===== src/rtl/sipo_rx_pkg.sv =====
// sipo_rx_pkg: shared state encoding, default width and counter sizing for the SIPO receiver
package sipo_rx_pkg;

   typedef logic [1:0] sipo_state_t;

   localparam sipo_state_t IDLE   = 2'd0;
   localparam sipo_state_t SHIFT  = 2'd1;
   localparam sipo_state_t PARITY = 2'd2;

   localparam int SIPO_DEFAULT_WIDTH = 4;

   function automatic int sipo_cnt_width(input int width);
      return $clog2(width + 1);
   endfunction

endpackage


===== src/rtl/sipo_hold_reg.sv =====
// sipo_hold_reg: output holding register with valid/ready handshake and overrun detection
module sipo_hold_reg #(
   parameter int WIDTH = 4
) (
   input  logic             clk,
   input  logic             clr_n,
   input  logic             load,
   input  logic [WIDTH-1:0] load_data,
   input  logic             load_perr,
   input  logic             out_ready,
   output logic [WIDTH-1:0] data_out,
   output logic             out_valid,
   output logic             parity_err,
   output logic             overrun
);

   logic take;

   assign take = load & (~out_valid | out_ready);

   // accept a finished word when the slot is free or being drained, otherwise flag the drop
   always_ff @(posedge clk or negedge clr_n) begin
      if (!clr_n) begin
         data_out   <= '0;
         out_valid  <= 1'b0;
         parity_err <= 1'b0;
         overrun    <= 1'b0;
      end else begin
         overrun <= load & out_valid & ~out_ready;
         if (take) begin
            data_out   <= load_data;
            parity_err <= load_perr;
            out_valid  <= 1'b1;
         end else if (out_ready) begin
            out_valid <= 1'b0;
         end
      end
   end

endmodule


===== src/rtl/sipo_receiver.sv =====
// sipo_receiver: serial-in parallel-out word receiver, LSB first, sync framed; SIPO_PARITY_CHECK_EN adds an even-parity bit per frame
module sipo_receiver
   import sipo_rx_pkg::*;
#(
   parameter int WIDTH = SIPO_DEFAULT_WIDTH
) (
   input  logic             clk,
   input  logic             clr_n,
   input  logic             sh_ena,
   input  logic             sync,
   input  logic             data_in,
   input  logic             out_ready,
   output logic [WIDTH-1:0] data_out,
   output logic             out_valid,
   output logic             parity_err,
   output logic             overrun,
   output logic             frame_err,
   output logic             busy
);

   localparam int CW = sipo_cnt_width(WIDTH);

`ifdef SIPO_PARITY_CHECK_EN
   localparam sipo_state_t AFTER_DATA = PARITY;
`else
   localparam sipo_state_t AFTER_DATA = IDLE;
`endif

   sipo_state_t      state;
   logic [WIDTH-1:0] sr;
   logic [CW-1:0]    cnt;
   logic             last_data;
   logic             load;
   logic [WIDTH-1:0] load_data;
   logic             load_perr;

   assign last_data = sh_ena & ~sync & (state == SHIFT) & (cnt == CW'(WIDTH - 1));
   assign busy      = state != IDLE;

`ifdef SIPO_PARITY_CHECK_EN
   // the parity bit closes the frame; the word itself is already complete in sr
   assign load      = sh_ena & ~sync & (state == PARITY);
   assign load_data = sr;
   assign load_perr = ^sr ^ data_in;
`else
   // the last data bit closes the frame, so hand over the word with that bit merged in
   assign load      = last_data;
   assign load_data = {data_in, sr[WIDTH-1:1]};
   assign load_perr = 1'b0;
`endif

   // framing FSM and shift register; sync always restarts a word, even mid-frame
   always_ff @(posedge clk or negedge clr_n) begin
      if (!clr_n) begin
         state     <= IDLE;
         sr        <= '0;
         cnt       <= '0;
         frame_err <= 1'b0;
      end else begin
         frame_err <= sh_ena & sync & (state != IDLE);
         if (sh_ena & sync) begin
            state <= SHIFT;
            sr    <= {data_in, sr[WIDTH-1:1]};
            cnt   <= CW'(1);
         end else if (sh_ena & (state == SHIFT)) begin
            sr    <= {data_in, sr[WIDTH-1:1]};
            cnt   <= last_data ? '0 : cnt + 1'b1;
            state <= last_data ? AFTER_DATA : SHIFT;
         end else if (load) begin
            state <= IDLE;
         end
      end
   end

   sipo_hold_reg #(.WIDTH(WIDTH)) u_hold (
      .clk        (clk),
      .clr_n      (clr_n),
      .load       (load),
      .load_data  (load_data),
      .load_perr  (load_perr),
      .out_ready  (out_ready),
      .data_out   (data_out),
      .out_valid  (out_valid),
      .parity_err (parity_err),
      .overrun    (overrun)
   );

endmodule


===== config.mk =====
export PLATFORM = asap7
export DESIGN_NAME = sipo_receiver
export DESIGN_NICKNAME = d
export VERILOG_FILES = /design/src/rtl/sipo_rx_pkg.sv /design/src/rtl/sipo_hold_reg.sv /design/src/rtl/sipo_receiver.sv
export SDC_FILE = /design/constraint.sdc
export NUM_CORES = 1
export LEC_CHECK = 0
export BUFFER_PORTS_ARGS = -buffer_cell BUFx2_ASAP7_75t_R
export CAP_MARGIN = 15
export CORE_UTILIZATION = 30
export CORNER = TC
export CTS_CLUSTER_DIAMETER = 15
export DETAILED_ROUTE_END_ITERATION = 10
export GPL_TIMING_DRIVEN = 0
export MAX_ROUTING_LAYER = M5
export PLACE_DENSITY = 0.52
export SLEW_MARGIN = 25
export SYNTH_ARGS = -nofsm -noshare
export SYNTH_HDL_FRONTEND = slang
export SYNTH_SLANG_ARGS = --single-unit

===== constraint.sdc =====
# times in ps, capacitances in fF
create_clock -name clk -period 295 [get_ports clk]
set_input_delay 29.5 -clock clk [delete_from_list [all_inputs] [get_ports clk]]
set_output_delay 29.5 -clock clk [all_outputs]
set_load 5 [all_outputs]

==> results.py, run 1 <==
metrics = {
    "outcome": {
        "outcome": "finished clean",
    },
    "cts": {
        "root_buffer": "BUFx2",
        "clkSlewWorstSetupHoldPaths_ps": 27,
        "cts_setup_buffers": 0,
        "cts-buffers-inserted": 3,
        "insertion_delay_ps": 42,
        "cts_tree": "done",
        "clockBufferDepth": 2,
        "cts.sinks": 14,
        "cts_max_level": 1,
    },
    "worst_setup_path": {
        "endpoint": "u_hold.data_out[3]$_DFFE_PN0P_",
        "timing.rr.start": "state[0]$_DFFE_PN0P_",
        "worst_r2r_endpoint": "u_hold.data_out[3]$_DFFE_PN0P_",
        "cp-startpoint": "state[0]$_DFFE_PN0P_",
        "ff2ff_setup_slack_ps": 73,
        "criticalPathCategory": "flop to flop",
        "worst-r2r-cell-count": 4,
        "cp-end-kind": "flop",
        "cp.required_ps": 323,
        "startpoint_type": "flop",
        "worstPathArrival_ps": 250,
        "cp_max_fo": 7,
    },
    "timing": {
        "grt_setup_unrepaired": "false",
        "worst_pin_slew_ps": 62.0,
        "hold_ws_ps": 0.430,
        "max_freq_mhz": 4500,
        "slew_violations": 0,
        "hold_viol": 0,
        "fin_crit_sh": 0.754,
        "fin_ws_ps": 72.7,
        "maxSlewHeadroom": 0.806,
        "setup_tns_ps": 0,
        "timing.final.crit_period_ps": 222,
        "setup_viol": 0,
        "finClkSkew_ps": 3.34,
    },
    "global_routing": {
        "grt_use_total": 0.0426,
        "grt_pass1_vias": 590,
        "grt_overflow": 0,
        "grt_pass1_wl_um": 246,
        "grt_max_degree": 15,
    },
    "yosys": {
        "yosys.area.top_type": "DFFASRHQNx1",
        "yosysSeqAreaShare": 0.542,
        "netlist_area_um2": 9.80,
        "synth-main-ff-cell": "DFFASRHQNx1",
        "yosys_warnings": 1,
        "ys_async_sr_fraction": 1.00,
        "synth_area_leaders": "DFFASRHQNx1 54%, AO21x1 5.4%, INVx1 5.4%",
        "ys_seq_elements": 14,
        "synthDistinctLibCells": 25,
        "yosysMostFrequentCell": "DFFASRHQNx1",
        "yosys-top-cells-count": "14 x DFFASRHQNx1, 12 x INVx1, 6 x AO21x1",
        "synth_top_area_frac": 0.542,
        "syn_inst": 65,
        "syn_area_per_cell_um2": 0.151,
    },
    "place": {
        "dp.cells": 130,
        "port_buffers": 12,
        "pre_cts_ws_ps": 73.8,
        "gp_congestion": 0.486,
        "hpwl_um": 113,
    },
    "route": {
        "routed_wl_um": 142,
        "dr_total_vias": 634,
        "vias_per_cell": 4.66,
        "antenna_left": 0,
        "wl_per_cell_um": 1.04,
        "drcViolationCount": 0,
        "drt_first_iter_violations": 26,
        "firstDrtPassIters": 2,
    },
    "floorplanning": {
        "dieHeight_um": 7.71,
        "die-area_um2": 59.5,
        "io_pins": 15,
        "start_util": 0.320,
        "die_w_um": 7.71,
        "core_area_um2": 30.6,
        "num_rows": 20,
    },
    "power": {
        "vdd_ir_drop_max_v": 0.00912,
        "finalPower_w": 0.000230,
        "power_density_nw_per_um2": 17700,
        "p_leak_nw": 8.06,
    },
    "run": {
        "max_cap_violations": 0,
    },
    "final_layout": {
        "num_antenna_cells": 0,
        "nets": 103,
        "stdcell_count": 136,
        "final_layout_size_suffix_gt1_frac": 0.365,
        "syn_to_final_growth_pct": 32.1,
    },
    "min_path": {
        "hold_class": "input port to async pin",
    },
}
## registers in the layout (all words and copies together), names as in the netlist
signal / cells
u_hold.out_valid: 1
sr: 3
cnt: 3
frame_err: 1
state: 1
u_hold.overrun: 1
u_hold.data_out: 4
## power breakdown
part | total (W) | leakage (nW) | internal [W] | switching, W
Clock | 0.0000398 | 0.443 | 0.0000217 | 0.0000180
Sequential | 0.0000924 | 2.45 | 0.0000776 | 0.0000148
Combinational | 0.0000975 | 5.16 | 0.0000423 | 0.0000552
Total | 0.000230 | 8.06 | 0.000142 | 0.0000881
## stage by stage
stage	utilization	instance area, µm²
5_1_grt	0.423	12.9
6_report	0.423	12.9
2_1_floorplan	-	10.4
3_5_place_dp	0.405	12.4
3_3_place_gp	0.405	12.4
4_1_cts	0.420	12.9
## cells by family (layout without fill, tap and decap cells)
logic type | after synthesis | in the layout | share of synthesized area
buffers and inverters | 16 | 34 | 0.0848
AOI/OAI and AO/OA | 17 | 17 | 0.182
DFF | 14 | 14 | 0.542
other | 2 | 15 | 0.00893
and+or+nand+nor | 16 | 16 | 0.183
## routing by layer
layer | wire length [µm] | GRT usage | vias to the layer above | part of all wire
M1 | - | - | 253 | -
M2 | 55 | 0.0723 | 352 | 0.39
M3 | 67 | 0.0580 | 22 | 0.47
M4 | 14 | 0.0168 | 7 | 0.099
M5 | 5 | 0.0150 | 0 | 0.035
M6 | 0 | - | 0 | 0
M7 | 0 | - | - | 0
## cell usage in the layout (no fill, tap or decap)
cell         instances
AND2x2               1
AND3x1               4
AND4x1               1
AND4x2               1
AND5x2               1
AO21x1               6
AO21x2               1
AOI21x1              2
AOI22x1              1
BUFx2               18
BUFx5                1
BUFx8                1
DFFASRHQNx1         14
INVx1               12
INVx2                2
NAND2x1              3
NAND2x2              1
NOR2x1               1
NOR2x2               1
OA21x2               5
OAI21x1              1
OAI22x1              1
OR2x2                1
OR2x4                1
TIEHIx1             14
TIELOx1              1
## worst min-delay path by stage
stage | endpoint | from
final | u_hold.overrun$_DFF_PN0_ | clr_n
after global routing | u_hold.overrun$_DFF_PN0_ | clr_n
after CTS | cnt[2]$_DFFE_PN0P_ | sh_ena
after detailed placement | u_hold.overrun$_DFF_PN0_ | clr_n
after global placement | u_hold.overrun$_DFF_PN0_ | clr_n
after floorplan | cnt[0]$_DFFE_PN0P_ | clr_n
## timing repair
action / in CTS / in global routing
gates resized for setup: 0 / 0
endpoints found under the hold margin: 14 / 1
hold buffers: 1 / 1
## final cells by class
class | count | area, µm²
Clock buffer | 4 | 0.394
Sequential cell | 14 | 5.31
Inverter | 14 | 0.642
Multi-Input combinational cell | 33 | 3.57
Buffer | 2 | 0.190
Tap cell | 40 | 1.17
Fill cell | 164 | 17.7
Tie cell | 15 | 0.656
Timing Repair Buffer | 14 | 1.02
## critical path, stage by stage, from the launching register on
cell and delay [ps]:
DFFASRHQNx1 84, NOR2x2 23, AND5x2 54, AND3x1 29, AO21x2 16
Power figures use the tool's default switching activity.
==> run 2: changes to the inputs <==
- clock period: 295 -> 210 ps (I/O delays scaled with it)
==> results.py, run 2 (synthesis results as in run 1) <==
metrics = {
    "outcome": {
        "outcome": "finished, violations left",
        "violations": "negative setup slack",
    },
    "power": {
        "power_density_nw_per_um2": 23900,
        "p_leak_nw": 8.12,
        "p_int_w": 0.000189,
        "p_comb_frac": 0.462,
        "finalPower_w": 0.000312,
        "vdd_ir_drop_max_v": 0.0105,
        "p_clk_frac": 0.121,
        "switching_share": 0.396,
        "p_sw_w": 0.000123,
        "p_seq_frac": 0.417,
    },
    "timing": {
        "hold_viol": 0,
        "timing.final.crit_period_ps": 212,
        "worst_pin_slew_ps": 61.6,
        "grt_setup_unrepaired": "true",
        "fin_crit_sh": 1.01,
        "max_freq_mhz": 4730,
        "slew_violations": 0,
        "fin_ws_ps": -1.63,
        "maxSlewHeadroom": 0.807,
        "hold_ws_ps": 5.43,
        "setup_viol": 2,
        "finClkSkew_ps": 2.75,
        "setup_tns_ps": -3.00,
    },
    "worst_setup_path": {
        "cp_max_fo": 7,
        "criticalPathCategory": "flop to flop",
        "timing.rr.start": "state[0]$_DFFE_PN0P_",
        "ff2ff_setup_slack_ps": -2,
        "worst_r2r_endpoint": "u_hold.data_out[2]$_DFFE_PN0P_",
        "worstPathArrival_ps": 239,
        "endpoint": "u_hold.data_out[2]$_DFFE_PN0P_",
        "cp-end-kind": "flop",
        "worst-r2r-cell-count": 4,
        "cp.required_ps": 237,
        "cp-startpoint": "state[0]$_DFFE_PN0P_",
        "startpoint_type": "flop",
    },
    "cts": {
        "cts.sinks": 14,
        "clockBufferDepth": 2,
        "cts_resized": 0,
        "cts-buffers-inserted": 3,
        "clkSlewWorstSetupHoldPaths_ps": 24,
        "insertion_delay_ps": 41,
        "cts_tree": "done",
        "root_buffer": "BUFx2",
        "cts_max_level": 1,
    },
    "place": {
        "pre_cts_ws_ps": -6.19,
        "dp.cells": 130,
        "port_buffers": 12,
        "hpwl_um": 116,
        "gp_congestion": 0.491,
    },
    "route": {
        "firstDrtPassIters": 3,
        "drcViolationCount": 0,
        "routed_wl_um": 148,
        "vias_per_cell": 4.47,
        "drt_first_iter_violations": 2,
        "dr_total_vias": 621,
        "antenna_left": 0,
        "wl_per_cell_um": 1.06,
    },
    "final_layout": {
        "final_layout_size_suffix_gt1_frac": 0.384,
        "syn_to_final_growth_pct": 33.5,
        "largest_reg_flops": 4,
        "top_register": "u_hold.data_out",
        "reg_top3": "u_hold.data_out (4), cnt (3), sr (3)",
        "mostFrequentLayoutCells": "21 x BUFx2, 14 x DFFASRHQNx1, 14 x TIEHIx1, 12 x INVx1, 6 x AO21x1",
        "stdcell_count": 139,
        "num_antenna_cells": 0,
        "nets": 107,
        "final_common_cell": "BUFx2",
    },
    "floorplanning": {
        "num_rows": 20,
        "die_w_um": 7.71,
        "core_area_um2": 30.6,
        "start_util": 0.320,
        "die-area_um2": 59.5,
        "dieHeight_um": 7.71,
        "io_pins": 15,
    },
    "global_routing": {
        "grt_use_m3": 0.0644,
        "grt_pass1_vias": 635,
        "grt_use_total": 0.0433,
        "grt_pass1_wl_um": 255,
        "busiest_layer": "M2",
        "grt_overflow": 0,
        "m2_usage": 0.0721,
        "gr-usage-m4": 0.0154,
        "grt_max_degree": 15,
    },
    "min_path": {
        "hp-start": "out_ready",
        "hold_class": "input port to flop",
    },
    "run": {
        "max_cap_violations": 0,
    },
}
run 2: how the worst min path moves through the flow:
stage | to | depth (start not counted) | slack [ps]
finish | u_hold.overrun$_DFF_PN0_ | 3 | 5
global placement | u_hold.overrun$_DFF_PN0_ | 1 | 30
CTS | sr[3]$_DFFE_PN0P_ | 2 | 0.5
global route | u_hold.overrun$_DFF_PN0_ | 3 | 3
floorplan | cnt[0]$_DFFE_PN0P_ | 0 | -0.2
detailed placement | u_hold.overrun$_DFF_PN0_ | 1 | 30
run 2: metal layers:
| layer | wire length (µm) | part of all wire |
|---|---|---|
| M7 | 0 | 0 |
| M6 | 0 | 0 |
| M5 | 3 | 0.020 |
| M4 | 16 | 0.11 |
| M3 | 70 | 0.47 |
| M2 | 57 | 0.39 |
run 2: cell type report:
type	count	area, µm²
Multi-Input combinational cell	33	3.57
Buffer	2	0.190
Clock buffer	3	0.219
Fill cell	162	17.5
Tap cell	40	1.17
Inverter	14	0.642
Timing Repair Buffer	18	1.33
Sequential cell	14	5.31
Tie cell	15	0.656
run 2: worst max-delay path: stages (launching register included):
cell         delay (ps)
DFFASRHQNx1          84
NOR2x2               19
AND5x2               46
AO21x1               25
OA21x2               21
run 2: per-stage QoR:
stage	util	cell area [µm²]
after global routing	0.427	13.1
after detailed placement	0.405	12.4
after global placement	0.405	12.4
after CTS	0.422	12.9
final	0.427	13.1
after floorplan	-	10.4
run 2: timing repair:
item / CTS / global route
hold buffers: 3 / 2
pin swaps: 0 / 1
gates cloned: 0 / 0
setup endpoints to repair: 3 / 4
setup buffers: 1 / 0
hold endpoints to repair: 15 / 2
run 2: power by group through the flow:
stage	sequential [W]	combinational [W]	clock (W)
final	0.000130	0.000144	0.0000377
after global routing	0.000132	0.000151	0.0000425
after CTS	0.000130	0.000145	0.0000396
after detailed placement	0.000133	0.000138	0
after global placement	0.000132	0.000137	0
after floorplan	0.000131	0.000111	0
==> run 3: changes to the inputs <==
==> constraint.sdc (replaced) <==
# times in ps, capacitances in fF
create_clock -name clk -period 210 [get_ports clk]
set_input_delay 42 -clock clk [delete_from_list [all_inputs] [get_ports clk]]
set_output_delay 42 -clock clk [all_outputs]
set_load 5 [all_outputs]
==> results.py, run 3 (synthesis results as in run 1) <==
metrics = {
    "outcome": {
        "outcome": "finished, violations left",
        "violations": "negative setup slack",
    },
    "final_layout": {
        "syn_to_final_growth_pct": 31.7,
        "nets": 104,
        "final_layout_size_suffix_gt1_frac": 0.365,
        "final_common_cell": "BUFx2",
        "top_register": "u_hold.data_out",
        "mostFrequentLayoutCells": "15 x BUFx2, 14 x DFFASRHQNx1, 14 x TIEHIx1, 12 x INVx1, 6 x AO21x1",
        "largest_reg_flops": 4,
        "reg_top3": "u_hold.data_out (4), cnt (3), sr (3)",
        "num_antenna_cells": 0,
        "final_util": 0.421,
        "fillers": 162,
    },
    "cts": {
        "cts_max_level": 1,
        "cts_hold_buf": 0,
        "cts_tree": "done",
        "cts.sinks": 14,
        "insertion_delay_ps": 41,
        "clockBufferDepth": 2,
        "root_buffer": "BUFx2",
        "cts-buffers-inserted": 3,
        "clkSlewWorstSetupHoldPaths_ps": 24,
    },
    "floorplanning": {
        "die_w_um": 7.71,
        "die-area_um2": 59.5,
        "dieHeight_um": 7.71,
        "num_rows": 20,
        "core_area_um2": 30.6,
        "start_util": 0.320,
        "io_pins": 15,
    },
    "power": {
        "power_density_nw_per_um2": 24800,
        "vdd_ir_drop_max_v": 0.0107,
        "p_leak_nw": 8.11,
    },
    "global_routing": {
        "grt_pass1_vias": 621,
        "grt_pass1_wl_um": 257,
        "grt_max_degree": 15,
        "grt_use_total": 0.0440,
        "grt_overflow": 0,
    },
    "route": {
        "drt_first_iter_violations": 9,
        "drcViolationCount": 0,
        "dr_total_vias": 607,
        "wl_per_cell_um": 1.13,
        "firstDrtPassIters": 3,
        "vias_per_cell": 4.46,
        "antenna_left": 0,
        "routed_wl_um": 153,
    },
    "timing": {
        "worst_pin_slew_ps": 63.1,
        "finClkSkew_ps": 3.27,
        "hold_viol": 0,
        "timing.final.crit_period_ps": 221,
        "maxSlewHeadroom": 0.803,
        "fin_crit_sh": 1.05,
        "max_freq_mhz": 4530,
        "setup_viol": 5,
        "fin_ws_ps": -10.5,
        "setup_tns_ps": -19.9,
        "slew_violations": 0,
        "grt_setup_unrepaired": "true",
    },
    "worst_setup_path": {
        "cp_max_fo": 5,
        "cp.required_ps": 168,
        "criticalPathCategory": "flop to output port",
        "cp-end-kind": "output port",
        "startpoint_type": "flop",
        "worstPathArrival_ps": 179,
    },
    "place": {
        "port_buffers": 12,
        "hpwl_um": 116,
        "gp_congestion": 0.491,
    },
    "run": {
        "max_cap_violations": 0,
    },
    "min_path": {
        "hold_class": "input port to async pin",
    },
}
-- run 3: cell count changes in the layout (fill, tap and decap cells not counted) --
cell,delta
BUFx3,+3
BUFx2,-6
-- run 3: cell type report --
cell class	count	area, µm²	area share
Buffer	2	0.190	0.0147
Clock buffer	3	0.219	0.0169
Inverter	14	0.642	0.0497
Multi-Input combinational cell	33	3.57	0.277
Sequential cell	14	5.31	0.411
Tap cell	40	1.17	0.0904
Tie cell	15	0.656	0.0508
Timing Repair Buffer	15	1.15	0.0893
-- run 3: power breakdown --
group | internal [W] | total [W] | switching [W]
registers | 0.000109 | 0.000130 | 0.0000212
clock network | 0.0000148 | 0.0000377 | 0.0000229
logic | 0.0000710 | 0.000152 | 0.0000813
total | 0.000195 | 0.000320 | 0.000125
-- run 3: path summary, 6_finish.rpt --
path / startpoint / end / slack [ps] / depth (start not counted)
max: state[0]$_DFFE_PN0P_ / busy / -11 / 2
min: clr_n / u_hold.data_out[1]$_DFFE_PN0P_ / 1 / 1
max reg2reg: state[0]$_DFFE_PN0P_ / cnt[0]$_DFFE_PN0P_ / -5 / 6
min reg2reg: u_hold.data_out[0]$_DFFE_PN0P_ / u_hold.data_out[0]$_DFFE_PN0P_ / 57 / 1
max in group asynchronous: clr_n / frame_err$_DFF_PN0_ / 190 / 1
min in group clk: sh_ena / cnt[2]$_DFFE_PN0P_ / 18 / 2
-- run 3: layer usage --
| metal | share of wire | global-route usage | routed length, µm |
|---|---|---|---|
| M2 | 0.41 | 0.0741 | 62 |
| M3 | 0.48 | 0.0650 | 74 |
| M4 | 0.078 | 0.0154 | 12 |
| M5 | 0.026 | 0.0114 | 4 |
| M6 | 0 | - | 0 |
| M7 | 0 | - | 0 |
-- run 3: through the flow --
stage	total power, W	setup slack [ps]	hold WS (ps)	instances	instance area, µm²
floorplan	0.000241	4.52	20.8	78	10.4
global placement	0.000270	-5.22	50.9	130	12.4
detailed placement	0.000271	-6.19	50.9	130	12.4
CTS	0.000319	-10.4	0.941	135	12.8
global route	0.000334	-17.8	0.00243	136	12.9
finish	0.000320	-10.5	1.07	136	12.9
-- run 3: worst max-delay path, stage by stage, from the launching register on --
cell	delay, ps
DFFASRHQNx1	85
INVx1	23
BUFx3	28
-- run 3: repair_timing --
action                     4_1_cts  5_1_grt
setup endpoints to repair        4        4
gates resized for setup          1        0
setup buffers                    2        1
pin swaps                        0        0
cloned                           0        0
